$ cat src/rtl/imem_loader.sv
// Boot-time instruction memory loader: packs a byte stream into little-endian
// 32-bit words, writes them to consecutive word addresses, then releases the CPU.
module imem_loader #(
   parameter int DEPTH = 100,
   parameter int CNT_W = 8
) (
   input  logic             clk,
   input  logic             rst,
   input  logic             start,
   input  logic [CNT_W-1:0] word_count,
   input  logic [7:0]       rx_data,
   input  logic             rx_valid,
   output logic             rx_ready,
   output logic             mem_we,
   output logic [31:0]      mem_addr,
   output logic [31:0]      mem_wdata,
   output logic             cpu_hold,
   output logic             busy,
   output logic             done,
   output logic             err
);

   typedef enum logic [2:0] {IDLE, RECV, WRITE, DONE, ERR} state_t;

   state_t           state_q, state_d;
   logic [1:0]       byte_cnt_q, byte_cnt_d;
   logic [CNT_W-1:0] word_idx_q, word_idx_d;
   logic [CNT_W-1:0] count_q, count_d;
   logic             cpu_hold_q, cpu_hold_d;
   logic             busy_q, busy_d;
   logic             done_q, done_d;
   logic             err_q, err_d;
   logic             mem_we_q, mem_we_d;
   logic [31:0]      mem_addr_q, mem_addr_d;
   logic [31:0]      mem_wdata_q, mem_wdata_d;

   logic count_bad;
   logic byte_fire;
   logic last_word;

   assign count_bad = (word_count == '0) || (word_count > CNT_W'(DEPTH));
   assign byte_fire = rx_valid && (state_q == RECV);
   assign last_word = (word_idx_q == count_q - CNT_W'(1));

   // NOTE: sequential state uses non-blocking assignments so every flop samples pre-edge values.
   always_ff @(posedge clk) begin
      if (rst) begin
         state_q     <= IDLE;
         byte_cnt_q  <= '0;
         word_idx_q  <= '0;
         count_q     <= '0;
         cpu_hold_q  <= 1'b1;
         busy_q      <= 1'b0;
         done_q      <= 1'b0;
         err_q       <= 1'b0;
         mem_we_q    <= 1'b0;
         mem_addr_q  <= '0;
         mem_wdata_q <= '0;
      end else begin
         state_q     <= state_d;
         byte_cnt_q  <= byte_cnt_d;
         word_idx_q  <= word_idx_d;
         count_q     <= count_d;
         cpu_hold_q  <= cpu_hold_d;
         busy_q      <= busy_d;
         done_q      <= done_d;
         err_q       <= err_d;
         mem_we_q    <= mem_we_d;
         mem_addr_q  <= mem_addr_d;
         mem_wdata_q <= mem_wdata_d;
      end
   end

   always_comb begin
      state_d = state_q;
      case (state_q)
         IDLE, DONE, ERR: if (start) state_d = count_bad ? ERR : RECV;
         RECV:            if (byte_fire && byte_cnt_q == 2'd3) state_d = WRITE;
         WRITE:           state_d = last_word ? DONE : RECV;
         default:         state_d = IDLE;
      endcase
   end

   // NOTE: every signal gets a hold default first so no path through this block infers a latch.
   always_comb begin
      byte_cnt_d  = byte_cnt_q;
      word_idx_d  = word_idx_q;
      count_d     = count_q;
      cpu_hold_d  = cpu_hold_q;
      busy_d      = busy_q;
      done_d      = done_q;
      err_d       = err_q;
      mem_addr_d  = mem_addr_q;
      mem_wdata_d = mem_wdata_q;
      mem_we_d    = (state_d == WRITE);

      case (state_q)
         IDLE, DONE, ERR: begin
            if (start) begin
               cpu_hold_d = 1'b1;
               done_d     = 1'b0;
               if (count_bad) begin
                  err_d = 1'b1;
               end else begin
                  err_d      = 1'b0;
                  busy_d     = 1'b1;
                  word_idx_d = '0;
                  byte_cnt_d = '0;
                  count_d    = word_count;
               end
            end
         end
         RECV: begin
            if (byte_fire) begin
               mem_wdata_d[{byte_cnt_q, 3'b000} +: 8] = rx_data;
               byte_cnt_d = byte_cnt_q + 2'd1;
               // Address is registered alongside the strobe so both appear in the WRITE cycle.
               if (byte_cnt_q == 2'd3) mem_addr_d = 32'(word_idx_q) << 2;
            end
         end
         WRITE: begin
            if (last_word) begin
               busy_d     = 1'b0;
               done_d     = 1'b1;
               cpu_hold_d = 1'b0;
            end else begin
               word_idx_d = word_idx_q + CNT_W'(1);
               byte_cnt_d = '0;
            end
         end
         default: ;
      endcase
   end

   assign rx_ready  = (state_q == RECV);
   assign mem_we    = mem_we_q;
   assign mem_addr  = mem_addr_q;
   assign mem_wdata = mem_wdata_q;
   assign cpu_hold  = cpu_hold_q;
   assign busy      = busy_q;
   assign done      = done_q;
   assign err       = err_q;

endmodule

$ cat config.mk
export PLATFORM = asap7
export DESIGN_NAME = imem_loader
export DESIGN_NICKNAME = d
export VERILOG_FILES = /design/src/rtl/imem_loader.sv
export SDC_FILE = /design/constraint.sdc
export NUM_CORES = 1
export LEC_CHECK = 0
export ABC_CLOCK_PERIOD_IN_PS = 301
export BUFFER_PORTS_ARGS = -buffer_cell BUFx2_ASAP7_75t_R
export CORE_MARGIN = 1.2
export CORE_UTILIZATION = 28
export CORNER = BC
export CTS_CLUSTER_SIZE = 10
export DETAILED_ROUTE_END_ITERATION = 8
export HOLD_SLACK_MARGIN = 5.0
export SYNTH_ARGS = -nofsm -noshare
export SYNTH_HDL_FRONTEND = slang
export SYNTH_SLANG_ARGS = --single-unit
$ cat constraint.sdc
# times in ps, capacitances in fF
create_clock -name clk -period 301 [get_ports clk]
set_input_delay 60.2 -clock clk [delete_from_list [all_inputs] [get_ports clk]]
set_output_delay 60.2 -clock clk [all_outputs]
set_load 1 [all_outputs]
$ cat asap7_excerpts/config.mk
# Excerpt of asap7/config.mk
# A value set with ?= is a default, which the design's own settings replace.
export DONT_USE_CELLS          = *x1p*_ASAP7* *xp*_ASAP7*
export DONT_USE_CELLS          += SDF* ICG*
export MIN_ROUTING_LAYER       ?= M2
export MIN_CLK_ROUTING_LAYER   ?= M4
export MAX_ROUTING_LAYER       ?= M7
$ cat asap7_excerpts/tech.lef
# Excerpt of asap7/lef/asap7_tech_1x_201209.lef
LAYER M2
  TYPE ROUTING ;
  DIRECTION HORIZONTAL ;
  WIDTH 0.018 ;
  PITCH 0.045 0.036 ;
END M2
LAYER M3
  TYPE ROUTING ;
  DIRECTION VERTICAL ;
  PITCH 0.036 ;
  WIDTH 0.018 ;
END M3
LAYER M4
  TYPE ROUTING ;
  DIRECTION HORIZONTAL ;
  PITCH 0.048 ;
  WIDTH 0.024 ;
END M4
LAYER M5
  TYPE ROUTING ;
  DIRECTION VERTICAL ;
  PITCH 0.048 ;
  WIDTH 0.024 ;
END M5
LAYER M6
  TYPE ROUTING ;
  DIRECTION HORIZONTAL ;
  PITCH 0.064 ;
  WIDTH 0.032 ;
END M6
LAYER M7
  TYPE ROUTING ;
  DIRECTION VERTICAL ;
  PITCH 0.064 ;
  WIDTH 0.032 ;
  TYPE ROUTING ;
  DIRECTION VERTICAL ;
END M7
# Excerpt of asap7/lef/asap7sc7p5t_28_R_1x_220121a.lef
SITE asap7sc7p5t
  CLASS CORE ;
  SIZE 0.054 BY 0.270 ;
END asap7sc7p5t
$ cat asap7_excerpts/setRC.tcl
# Excerpt of asap7/setRC.tcl
# kohm/um and fF/um, for estimates until the routed wires are extracted.
set_layer_rc -layer M2 -resistance 4.62311E-02 -capacitance 1.84542E-01
set_layer_rc -layer M3 -resistance 3.63251E-02 -capacitance 1.53955E-01
set_layer_rc -layer M4 -resistance 2.03083E-02 -capacitance 1.89434E-01
set_layer_rc -layer M5 -resistance 1.93005E-02 -capacitance 1.71593E-01
set_layer_rc -layer M6 -resistance 1.18619E-02 -capacitance 1.76146E-01
set_layer_rc -layer M7 -resistance 1.25311E-02 -capacitance 1.47030E-01
set_wire_rc -signal -resistance 3.23151E-02 -capacitance 1.73323E-01
set_wire_rc -clock -resistance 5.13971E-02 -capacitance 1.44549E-01
$ cat asap7_excerpts/cells.lib
/* An excerpt, not the whole library; the values are those that the flow read. It holds, for a
   selection of cell families, the type with the most instances after synthesis. It also covers part
   of the worst setup path after layout. Some of that path's arcs have their delay table, in full.
   Where several tables fit an arc's edges, the slowest sets its delay; tables that set no delay on
   this path are left out. All files have the units and conditions of the first. Other cells,
   attributes and tables are omitted. */
/* asap7/lib/NLDM/asap7sc7p5t_INVBUF_RVT_FF_nldm_220122.lib.gz */
library (asap7sc7p5t_INVBUF_RVT_FF_nldm_211120) {
  delay_model : table_lookup;
  capacitive_load_unit (1,ff);
  leakage_power_unit : "1pW";
  time_unit : "1ps";
  voltage_unit : "1V";
  nom_temperature : 0;
  nom_voltage : 0.77;
  operating_conditions (PVT_0P77V_0C) {
    process : 1;
    temperature : 0;
    voltage : 0.77;
  }
  cell (BUFx2_ASAP7_75t_R) {
    area : 0.0729;
    leakage_power () {
      value : 86.9786;
    }
    pin (Y) {
      direction : output;
      function : "A";
    }
    pin (A) {
      direction : input;
      capacitance : 0.577042;
      rise_capacitance : 0.577042;
      fall_capacitance : 0.576706;
    }
  }
  cell (INVx1_ASAP7_75t_R) {
    area : 0.04374;
    leakage_power () {
      value : 32.6162;
    }
    pin (Y) {
      direction : output;
      function : "!A";
    }
    pin (A) {
      direction : input;
      capacitance : 0.683716;
      rise_capacitance : 0.683678;
      fall_capacitance : 0.683716;
    }
  }
}
/* asap7/lib/NLDM/asap7sc7p5t_OA_RVT_FF_nldm_211120.lib.gz */
library (asap7sc7p5t_OA_RVT_FF_nldm_211120) {
  cell (OA211x2_ASAP7_75t_R) {
    area : 0.11664;
    leakage_power () {
      value : 109.87;
    }
    pin (Y) {
      direction : output;
      function : "(A1 * B * C) + (A2 * B * C)";
    }
    pin (A1) {
      direction : input;
      capacitance : 0.541166;
      rise_capacitance : 0.536639;
      fall_capacitance : 0.541166;
    }
    pin (A2) {
      direction : input;
      capacitance : 0.570419;
      rise_capacitance : 0.570067;
      fall_capacitance : 0.570419;
    }
    pin (B) {
      direction : input;
      capacitance : 0.437017;
      rise_capacitance : 0.437017;
      fall_capacitance : 0.430291;
    }
    pin (C) {
      direction : input;
      capacitance : 0.447261;
      rise_capacitance : 0.447261;
      fall_capacitance : 0.439142;
    }
  }
}
/* asap7/lib/NLDM/asap7sc7p5t_SIMPLE_RVT_FF_nldm_211120.lib.gz */
library (asap7sc7p5t_SIMPLE_RVT_FF_nldm_250407) {
  lu_table_template (delay_template_7x7) {
    variable_1 : input_net_transition;
    variable_2 : total_output_net_capacitance;
  }
  cell (NAND2x1_ASAP7_75t_R) {
    area : 0.08748;
    cell_leakage_power : 73.0228;
    leakage_power () {
      value : 73.0228;
    }
    pin (Y) {
      direction : output;
      function : "(!A) + (!B)";
    }
    pin (A) {
      direction : input;
      capacitance : 1.07898;
      rise_capacitance : 1.07898;
      fall_capacitance : 1.04531;
    }
    pin (B) {
      direction : input;
      capacitance : 1.08055;
      rise_capacitance : 1.07894;
      fall_capacitance : 1.08055;
    }
  }
  cell (OR5x1_ASAP7_75t_R) {
    area : 0.11664;
    pin (Y) {
      direction : output;
      function : "(A) + (B) + (C) + (D) + (E)";
      timing () {
        related_pin : "C";
        timing_sense : positive_unate;
        timing_type : combinational;
        cell_fall (delay_template_7x7) {
          index_1 ("5, 10, 20, 40, 80, 160, 320");
          index_2 ("0.72, 1.44, 2.88, 5.76, 11.52, 23.04, 46.08");
          values ( \
            "29.7342, 32.9143, 38.0693, 46.563, 61.2939, 88.5743, 141.993", \
            "30.6795, 33.8577, 39.0094, 47.5047, 62.2355, 89.54, 142.947", \
            "32.4741, 35.6496, 40.7989, 49.2955, 64.0319, 91.3211, 144.733", \
            "35.7405, 38.9704, 44.1566, 52.6885, 67.4474, 94.7496, 148.139", \
            "40.6715, 43.9765, 49.3429, 58.0988, 73.124, 100.549, 154.001", \
            "48.8954, 52.3934, 57.9426, 66.8773, 82.0493, 109.69, 163.447", \
            "62.9215, 66.7393, 72.7266, 82.1166, 97.534, 125.382, 179.063" \
          );
        }
      }
    }
    pin (A) {
      direction : input;
      capacitance : 0.56734;
      rise_capacitance : 0.56734;
      fall_capacitance : 0.565436;
    }
    pin (B) {
      direction : input;
      capacitance : 0.522478;
      rise_capacitance : 0.511084;
      fall_capacitance : 0.522478;
    }
    pin (C) {
      direction : input;
      capacitance : 0.520474;
      rise_capacitance : 0.508527;
      fall_capacitance : 0.520474;
    }
    pin (D) {
      direction : input;
      capacitance : 0.52088;
      rise_capacitance : 0.508005;
      fall_capacitance : 0.52088;
    }
    pin (E) {
      direction : input;
      capacitance : 0.561649;
      rise_capacitance : 0.547954;
      fall_capacitance : 0.561649;
    }
  }
  cell (XNOR2x1_ASAP7_75t_R) {
    area : 0.17496;
    pin (Y) {
      direction : output;
      function : "(A * B) + (!A * !B)";
      timing () {
        related_pin : "A";
        timing_sense : positive_unate;
        timing_type : combinational;
        when : "B";
        cell_fall (delay_template_7x7) {
          index_1 ("5, 10, 20, 40, 80, 160, 320");
          index_2 ("0.72, 1.44, 2.88, 5.76, 11.52, 23.04, 46.08");
          values ( \
            "13.1358, 14.6932, 17.6057, 23.2657, 34.5973, 57.3855, 103.153", \
            "14.6472, 16.2286, 19.1849, 24.8991, 36.2777, 59.0627, 104.8", \
            "17.2066, 18.868, 21.9076, 27.699, 39.0877, 61.912, 107.66", \
            "21.1143, 22.8167, 25.9073, 31.7179, 43.1767, 66.0301, 111.758", \
            "26.4482, 28.2472, 31.4364, 37.3874, 48.8697, 71.6387, 117.391", \
            "33.6623, 35.6837, 39.1145, 45.1784, 56.6723, 79.5041, 125.073", \
            "43.6505, 45.9236, 49.7268, 56.0381, 67.6362, 90.4178, 136.161" \
          );
        }
      }
    }
    pin (A) {
      direction : input;
      capacitance : 1.68122;
      rise_capacitance : 1.63658;
      fall_capacitance : 1.68122;
    }
    pin (B) {
      direction : input;
      capacitance : 1.69924;
      rise_capacitance : 1.68495;
      fall_capacitance : 1.69924;
    }
  }
}
/* asap7/lib/NLDM/asap7sc7p5t_SEQ_RVT_FF_nldm_220123.lib */
library (asap7sc7p5t_SEQ_RVT_FF_nldm_220123) {
  lu_table_template (delay_template_7x7) {
    variable_1 : input_net_transition;
    variable_2 : total_output_net_capacitance;
  }
  cell (DFFHQNx1_ASAP7_75t_R) {
    area : 0.2916;
    leakage_power () {
      value : 150.698;
    }
    pin (QN) {
      direction : output;
      function : "IQN";
      timing () {
        related_pin : "CLK";
        timing_sense : non_unate;
        timing_type : rising_edge;
        cell_fall (delay_template_7x7) {
          index_1 ("5, 10, 20, 40, 80, 160, 320");
          index_2 ("0.72, 1.44, 2.88, 5.76, 11.52, 23.04, 46.08");
          values ( \
            "32.221, 35.789, 41.5655, 50.4255, 65.2031, 92.4605, 145.878", \
            "33.746, 37.3171, 43.095, 51.954, 66.7169, 93.9906, 147.409", \
            "36.461, 40.0331, 45.8049, 54.6668, 69.46, 96.7046, 150.123", \
            "40.3932, 43.9543, 49.7248, 58.5865, 73.3693, 100.627, 154.045", \
            "45.564, 49.1282, 54.8955, 63.7651, 78.5317, 105.809, 159.231", \
            "52.3004, 55.8437, 61.6145, 70.4879, 85.2735, 112.537, 165.966", \
            "60.604, 64.1543, 69.9242, 78.7897, 93.5819, 120.861, 174.31" \
          );
        }
      }
    }
    pin (CLK) {
      direction : input;
      capacitance : 0.52201;
      rise_capacitance : 0.517449;
      fall_capacitance : 0.52201;
    }
    pin (D) {
      direction : input;
      capacitance : 0.62135;
      rise_capacitance : 0.62135;
      fall_capacitance : 0.619256;
    }
    ff (IQN,IQNN) {
      clocked_on : "CLK";
      next_state : "!D";
    }
  }
}
Word-level counts from Yosys, hierarchy flattened:

Cells that the tools add are included.

* flip-flop bits (word level): 66
* input bits: 20
* output and inout bits: 70
* logic and storage cells: 72

* $add $sub $neg: 4
* order comparisons: 1
* eq/ne operators: 12
* shift-type cells: 2
* muxes and demuxes: 25
* bitwise logic cells: 1
* reductions and logical operators: 16

Operators by type and width (number)
* $bwmux 32: 1
* $shift 8x7->32 const A: 1
* $shiftx 8x7->32: 1
* $mux 8: 3
* $pmux 8 s2: 1
* $mux 2: 5
* $eq 3x2->1 const B: 3
* $mux 3: 3
* $pmux 3 s3: 1
* $reduce_and 3->1: 3
* $add 8x1->8 const B: 1
* $eq 8x8->1: 1
* $gt 8x7->1 const B: 1
* $logic_not 8->1: 1
* $ne 2x2->1 const B: 4
* $reduce_and 4->1: 2
* $sub 8x1->8 const B: 1
* $mux 1: 7
* $neg 5->7: 1
* $pmux 1 s2: 3
* $pmux 2 s3: 1
* $reduce_and 5->1: 1
* $reduce_and 2->1: 2
* $eq 3x1->1 const B: 1
* other kinds (11): 12

Longest topological paths before layout:

* depth in word-level cells: 6
* mapped depth: 9
* gate-level depth less buffers: 6

Least setup slack after synthesis:

No wires, ideal clock.

* path type: input port to flip-flop
* start point: in word_count[4]
* end point: reg word_idx_q[1]
* library setup time: 15.3 ps
* arrival: 226.4 ps
* data required time: 285.7 ps
* path slack: 59.4 ps
* cell stages on the path: 7
* path buffers: 1
* path through: OR4x1 -> OA211x2 -> OA211x2 -> OR2x2 -> BUFx2 -> NAND2x1 -> AO221x2

* cells in the longest elaborated chain, start to end: 4
* elaborated cells between the ends (all ways): 5
* classes of those cells: 1 x order compare; 1 x eq/ne; 3 x reduce/logical

Ends and longest elaborated chain
* start: declaration: RTL line 10 `input logic [CNT_W-1:0] word_count,`
* $gt 8x7->1 / $logic_not 8->1 (equally long branches): RTL line 41 `assign count_bad = (word_count == '0) || (word_count > CNT_W'(DEPTH));`
* $logic_or 1x1->1 *: RTL line 41
* $ne 2x2->1 (no line) *
* $reduce_and 4->1 (no line) *
* end signal: assignment: RTL line 62 `word_idx_q <= word_idx_d;`
* end: declaration: RTL line 27 `logic [CNT_W-1:0] word_idx_q, word_idx_d;`

Mark *: on every way between the ends. The rest lies on a longest branch, timed or not.
A chain may end at the register's enable or synchronous reset.

Worst setup path in the final report:

* start point: reg word_idx_q[3]
* end point: reg byte_cnt_q[1]

* cells in the longest elaborated chain, start to end: 3

Ends and longest elaborated chain
* $eq 8x8->1: RTL line 43 `assign last_word = (word_idx_q == count_q - CNT_W'(1));`
* $ne 2x2->1 (no line)
* $reduce_and 5->1 (no line)
* end signal: assignment: RTL line 61 `byte_cnt_q <= byte_cnt_d;`
* end: declaration: RTL line 26 `logic [1:0] byte_cnt_q, byte_cnt_d;`

No other way between the ends.

The excerpt's cells in the synthesized netlist:

Instances and area
* INVx1: number 67, total area 2.931 um^2
* DFFHQNx1: number 66, total area 19.246 um^2
* OA211x2: number 52, total area 6.065 um^2
* BUFx2: number 47, total area 3.426 um^2
* NAND2x1: number 36, total area 3.149 um^2
* OR5x1: number 3, total area 0.350 um^2
* XNOR2x1: number 1, total area 0.175 um^2
* other types (23): number 116, total area 12.364 um^2
* total: number 388, total area 47.706 um^2

Worst setup path after layout, arc by arc:

With extracted wires. A load is pins plus wire; the timer also models wire resistance, so a delay can differ from the table's value at that load.

* path type: flip-flop to flip-flop
* launch clock arrival: 46.1 ps

Arcs
* DFFHQNx1: timing arc CLK to QN, transitions rise to fall, wire delay to the input 0.0 ps, slew at the input 16.8 ps, load 5.14 fF, cell delay 51.7 ps, arrival at the output 97.8 ps
* XNOR2x1: timing arc A to Y, transitions fall to fall, wire delay to the input 0.5 ps, slew at the input 37.0 ps, load 2.85 fF, cell delay 25.2 ps, arrival at the output 123.5 ps
* OR5x1: timing arc E to Y, transitions fall to fall, wire delay to the input 0.1 ps, slew at the input 21.1 ps, load 0.51 fF, cell delay 33.0 ps, arrival at the output 156.6 ps
* OA211x2: timing arc B to Y, transitions fall to fall, wire delay to the input 0.0 ps, slew at the input 10.3 ps, load 0.57 fF, cell delay 25.5 ps, arrival at the output 182.1 ps
* OR5x1: timing arc C to Y, transitions fall to fall, wire delay to the input 0.0 ps, slew at the input 9.0 ps, load 11.52 fF, cell delay 61.3 ps, arrival at the output 243.4 ps
* BUFx6f: timing arc A to Y, transitions fall to fall, wire delay to the input 1.1 ps, slew at the input 67.2 ps, load 9.90 fF, cell delay 28.6 ps, arrival at the output 273.2 ps
* AO21x1: timing arc A1 to Y, transitions fall to fall, wire delay to the input 0.5 ps, slew at the input 14.7 ps, load 1.13 fF, cell delay 18.3 ps, arrival at the output 292.0 ps
* AOI21x1: timing arc A2 to Y, transitions fall to rise, wire delay to the input 0.0 ps, slew at the input 10.1 ps, load 0.67 fF, cell delay 8.7 ps, arrival at the output 300.7 ps

* arrival: 300.8 ps
* data required time: 335.6 ps
* path slack: 34.8 ps

==> impl_metrics.yaml <==
status:
  status: "complete, no violations"
cells_and_area:
  antenna_cells: 0
  fillers: 789
  multi_input_area_sq_um: 21.9
  seqCellArea_sq_um: 19.2
  drive_gt1_share_pct: 39.3
  layoutNonFillerInstCount: 544
  finish.utilization_pct: 33.7
  synthToLayoutAreaGrowth_pct: 16.2
  nNetsFinal: 465
global_route:
  grt_pass1_wl_mm: 1.62
  overflow: 0
  groute.usage.overall_pct: 5.27
  grt_max_degree: 26
  grt_pass1_vias: 3170
floorplan:
  num_rows: 47
  ioPinCount: 90
  die_h_um: 15.5
  core_region_area_sq_um: 164
  die_area_sq_um: 239
  die_width_um: 15.5
  start_util_pct: 29.0
setup_path:
  start_kind: "flip-flop"
  rr_startpoint: "word_idx_q[3]"
  timing.rr.end: "byte_cnt_q[1]"
  required_ps: 336
  critPathArrivalTime_ps: 301
  cp_max_fo: 12
  end_kind: "flip-flop"
  rr_worst_depth: 7
  r2r_slack_ps: 35
  crit_type: "reg -> reg"
  cp-startpoint: "word_idx_q[3]"
hold_path:
  holdCritPathClass: "in -> reg"
  worstHoldPathCells: 2
  hp-start: "rst"
  hold_end: "byte_cnt_q[1]"
routing:
  drt-wirelength-per-cell_um: 1.90
  drtIter0Drc: 105
  ant_nets: 0
  vias: 3466
  wirelength_mm: 1.04
  firstDrtPassIters: 4
  drc_errors: 0
  vias_per_cell: 6.37
timing:
  post-route-min-period_ps: 266
  worst_slack_ps: 34.8
  slew_violations: 0
  fmax_mhz: 3760
  hold_viol_final: 0
  worstMarginPinSlew_ps: 114
  skew_ps: 2.54
  setup_violations: 0
  post-route-period-util_pct: 88.4
  max-slew-margin-rel_pct: 64.2
  rsz0062_at_grt: "false"
  finalSetupTns_ps: 0
cts:
  cts_tree: "built"
  cts_buffers: 9
  post-cts-setup-buffers: 0
  cts.reportedPaths.clkPinSlew_ps: 17
  cts_resized: 0
  htreeDepth: 3
  clockRootBuffer: "BUFx4"
  cts_sinks: 66
  clock_path_buffers: 2
  clk-insertion-delay-late_ps: 47
  cts_hold_buffers: 0
yosys:
  ys_warn_count: 1
  post-synth-top-area-fraction_pct: 40.3
  netlist_top_cells_count: "INVx1, DFFHQNx1, OA211x2"
  synthCells: 388
  mappedNetlistArea_sq_um: 47.7
  synth.area.top_cells: "DFFHQNx1, OA211x2, BUFx2"
  ys_seq_area_share_pct: 40.3
  syn_avg_cell_area_sq_um: 0.123
  ys_ff_latch: 66
  yosysMostFrequentCell: "INVx1"
  synth_largest_area_cell: "DFFHQNx1"
  synthArstFlopShare_pct: 0
  synth_top_flop_cell: "DFFHQNx1"
  ys_types: 30
job:
  cap_violations: 0
power:
  p_per_area_mw_per_mm2: 13200
  leakagePower_nw: 36.5
  ir_drop_mv: 2.73
place:
  hpwl_um: 788
  io_buffer_count: 65
  place.gp.congestion: 0.556
  dp_cells: 528
  pre_cts_slack_ps: 36.0
-- cells in the final DEF (no fill, tap or decap), drive strengths merged, types with 3 or more instances in the layout --
| cell type | n |
|---|---|
| AND2 | 4 |
| TIELO | 24 |
| OR5 | 3 |
| AND3 | 7 |
| AO32 | 5 |
| AO21 | 20 |
| NAND2 | 36 |
| INV | 68 |
| AOI21 | 5 |
| BUF | 86 |
| OR2 | 18 |
| AND5 | 4 |
| OA21 | 4 |
| OA211 | 52 |
| NAND3 | 5 |
| DFFHQN | 66 |
| AND4 | 7 |
| XNOR2 | 9 |
| OR3 | 10 |
| NOR2 | 5 |
-- metal layers --
metal,share of wire [%],routed length [um],global-route usage (%)
M5,4.3,45,2.04
M3,43,448,9.25
M4,8.0,83,2.08
M7,0,0,0
M2,44,459,12.5
M6,0,0,0
-- where the power goes --
group          switching, mW  total (mW)  leakage (nW)  internal (mW)
clock                  0.125       0.307          1.90          0.182
sequential           0.00664       0.345          10.8          0.339
combinational         0.0370      0.0769          23.7         0.0399
total                  0.168       0.729          36.5          0.561
-- through the flow --
step	power (mW)	hold WS, ps	area [sq um]
after CTS	0.734	31.1	55.4
after global placement	0.433	37.0	53.2
after global routing	0.747	31.2	55.4
final	0.729	32.7	55.4
after floorplan	0.424	35.1	48.7
after detailed placement	0.434	36.9	53.2
-- worst max path at each step --
| stage | to | depth (start not counted) |
|---|---|---|
| 2_1_floorplan | word_idx_q[1] | 7 |
| 3_3_place_gp | word_idx_q[6] | 7 |
| 3_5_place_dp | word_idx_q[5] | 7 |
| 5_1_grt | byte_cnt_q[1] | 7 |
| 4_1_cts | byte_cnt_q[1] | 7 |
| 6_report | byte_cnt_q[1] | 7 |
-- state kept, by name, summed over array words and instances (netlist names), 2 cells and up --
register	cells
byte_cnt_q	2
word_idx_q	8
mem_wdata	32
mem_addr	8
count_q	8
state_q	3
-- critical path: stages, from the launching register on --
cell      delay [ps]
DFFHQNx1          52
XNOR2x1           25
OR5x1             33
OA211x2           26
OR5x1             61
BUFx6f            29
AO21x1            18
AOI21x1            9
-- cells by family after synthesis --
kind of cell | share of synthesized area (%)
xor+xnor | 3.73
flops | 40.3
buf+inv | 13.6
compound gates | 22.1
simple gates | 20.1
other cells | 0.0917
-- layout make-up --
cell class | instances | area share (%)
Sequential cell | 66 | 34.7
Clock inverter | 1 | 0.184
Clock buffer | 15 | 3.84
Tap cell | 94 | 4.94
Timing Repair Buffer | 71 | 9.60
Tie cell | 24 | 1.89
Inverter | 67 | 5.29
Multi-Input combinational cell | 206 | 39.5
Power figures use the tool's default switching activity.
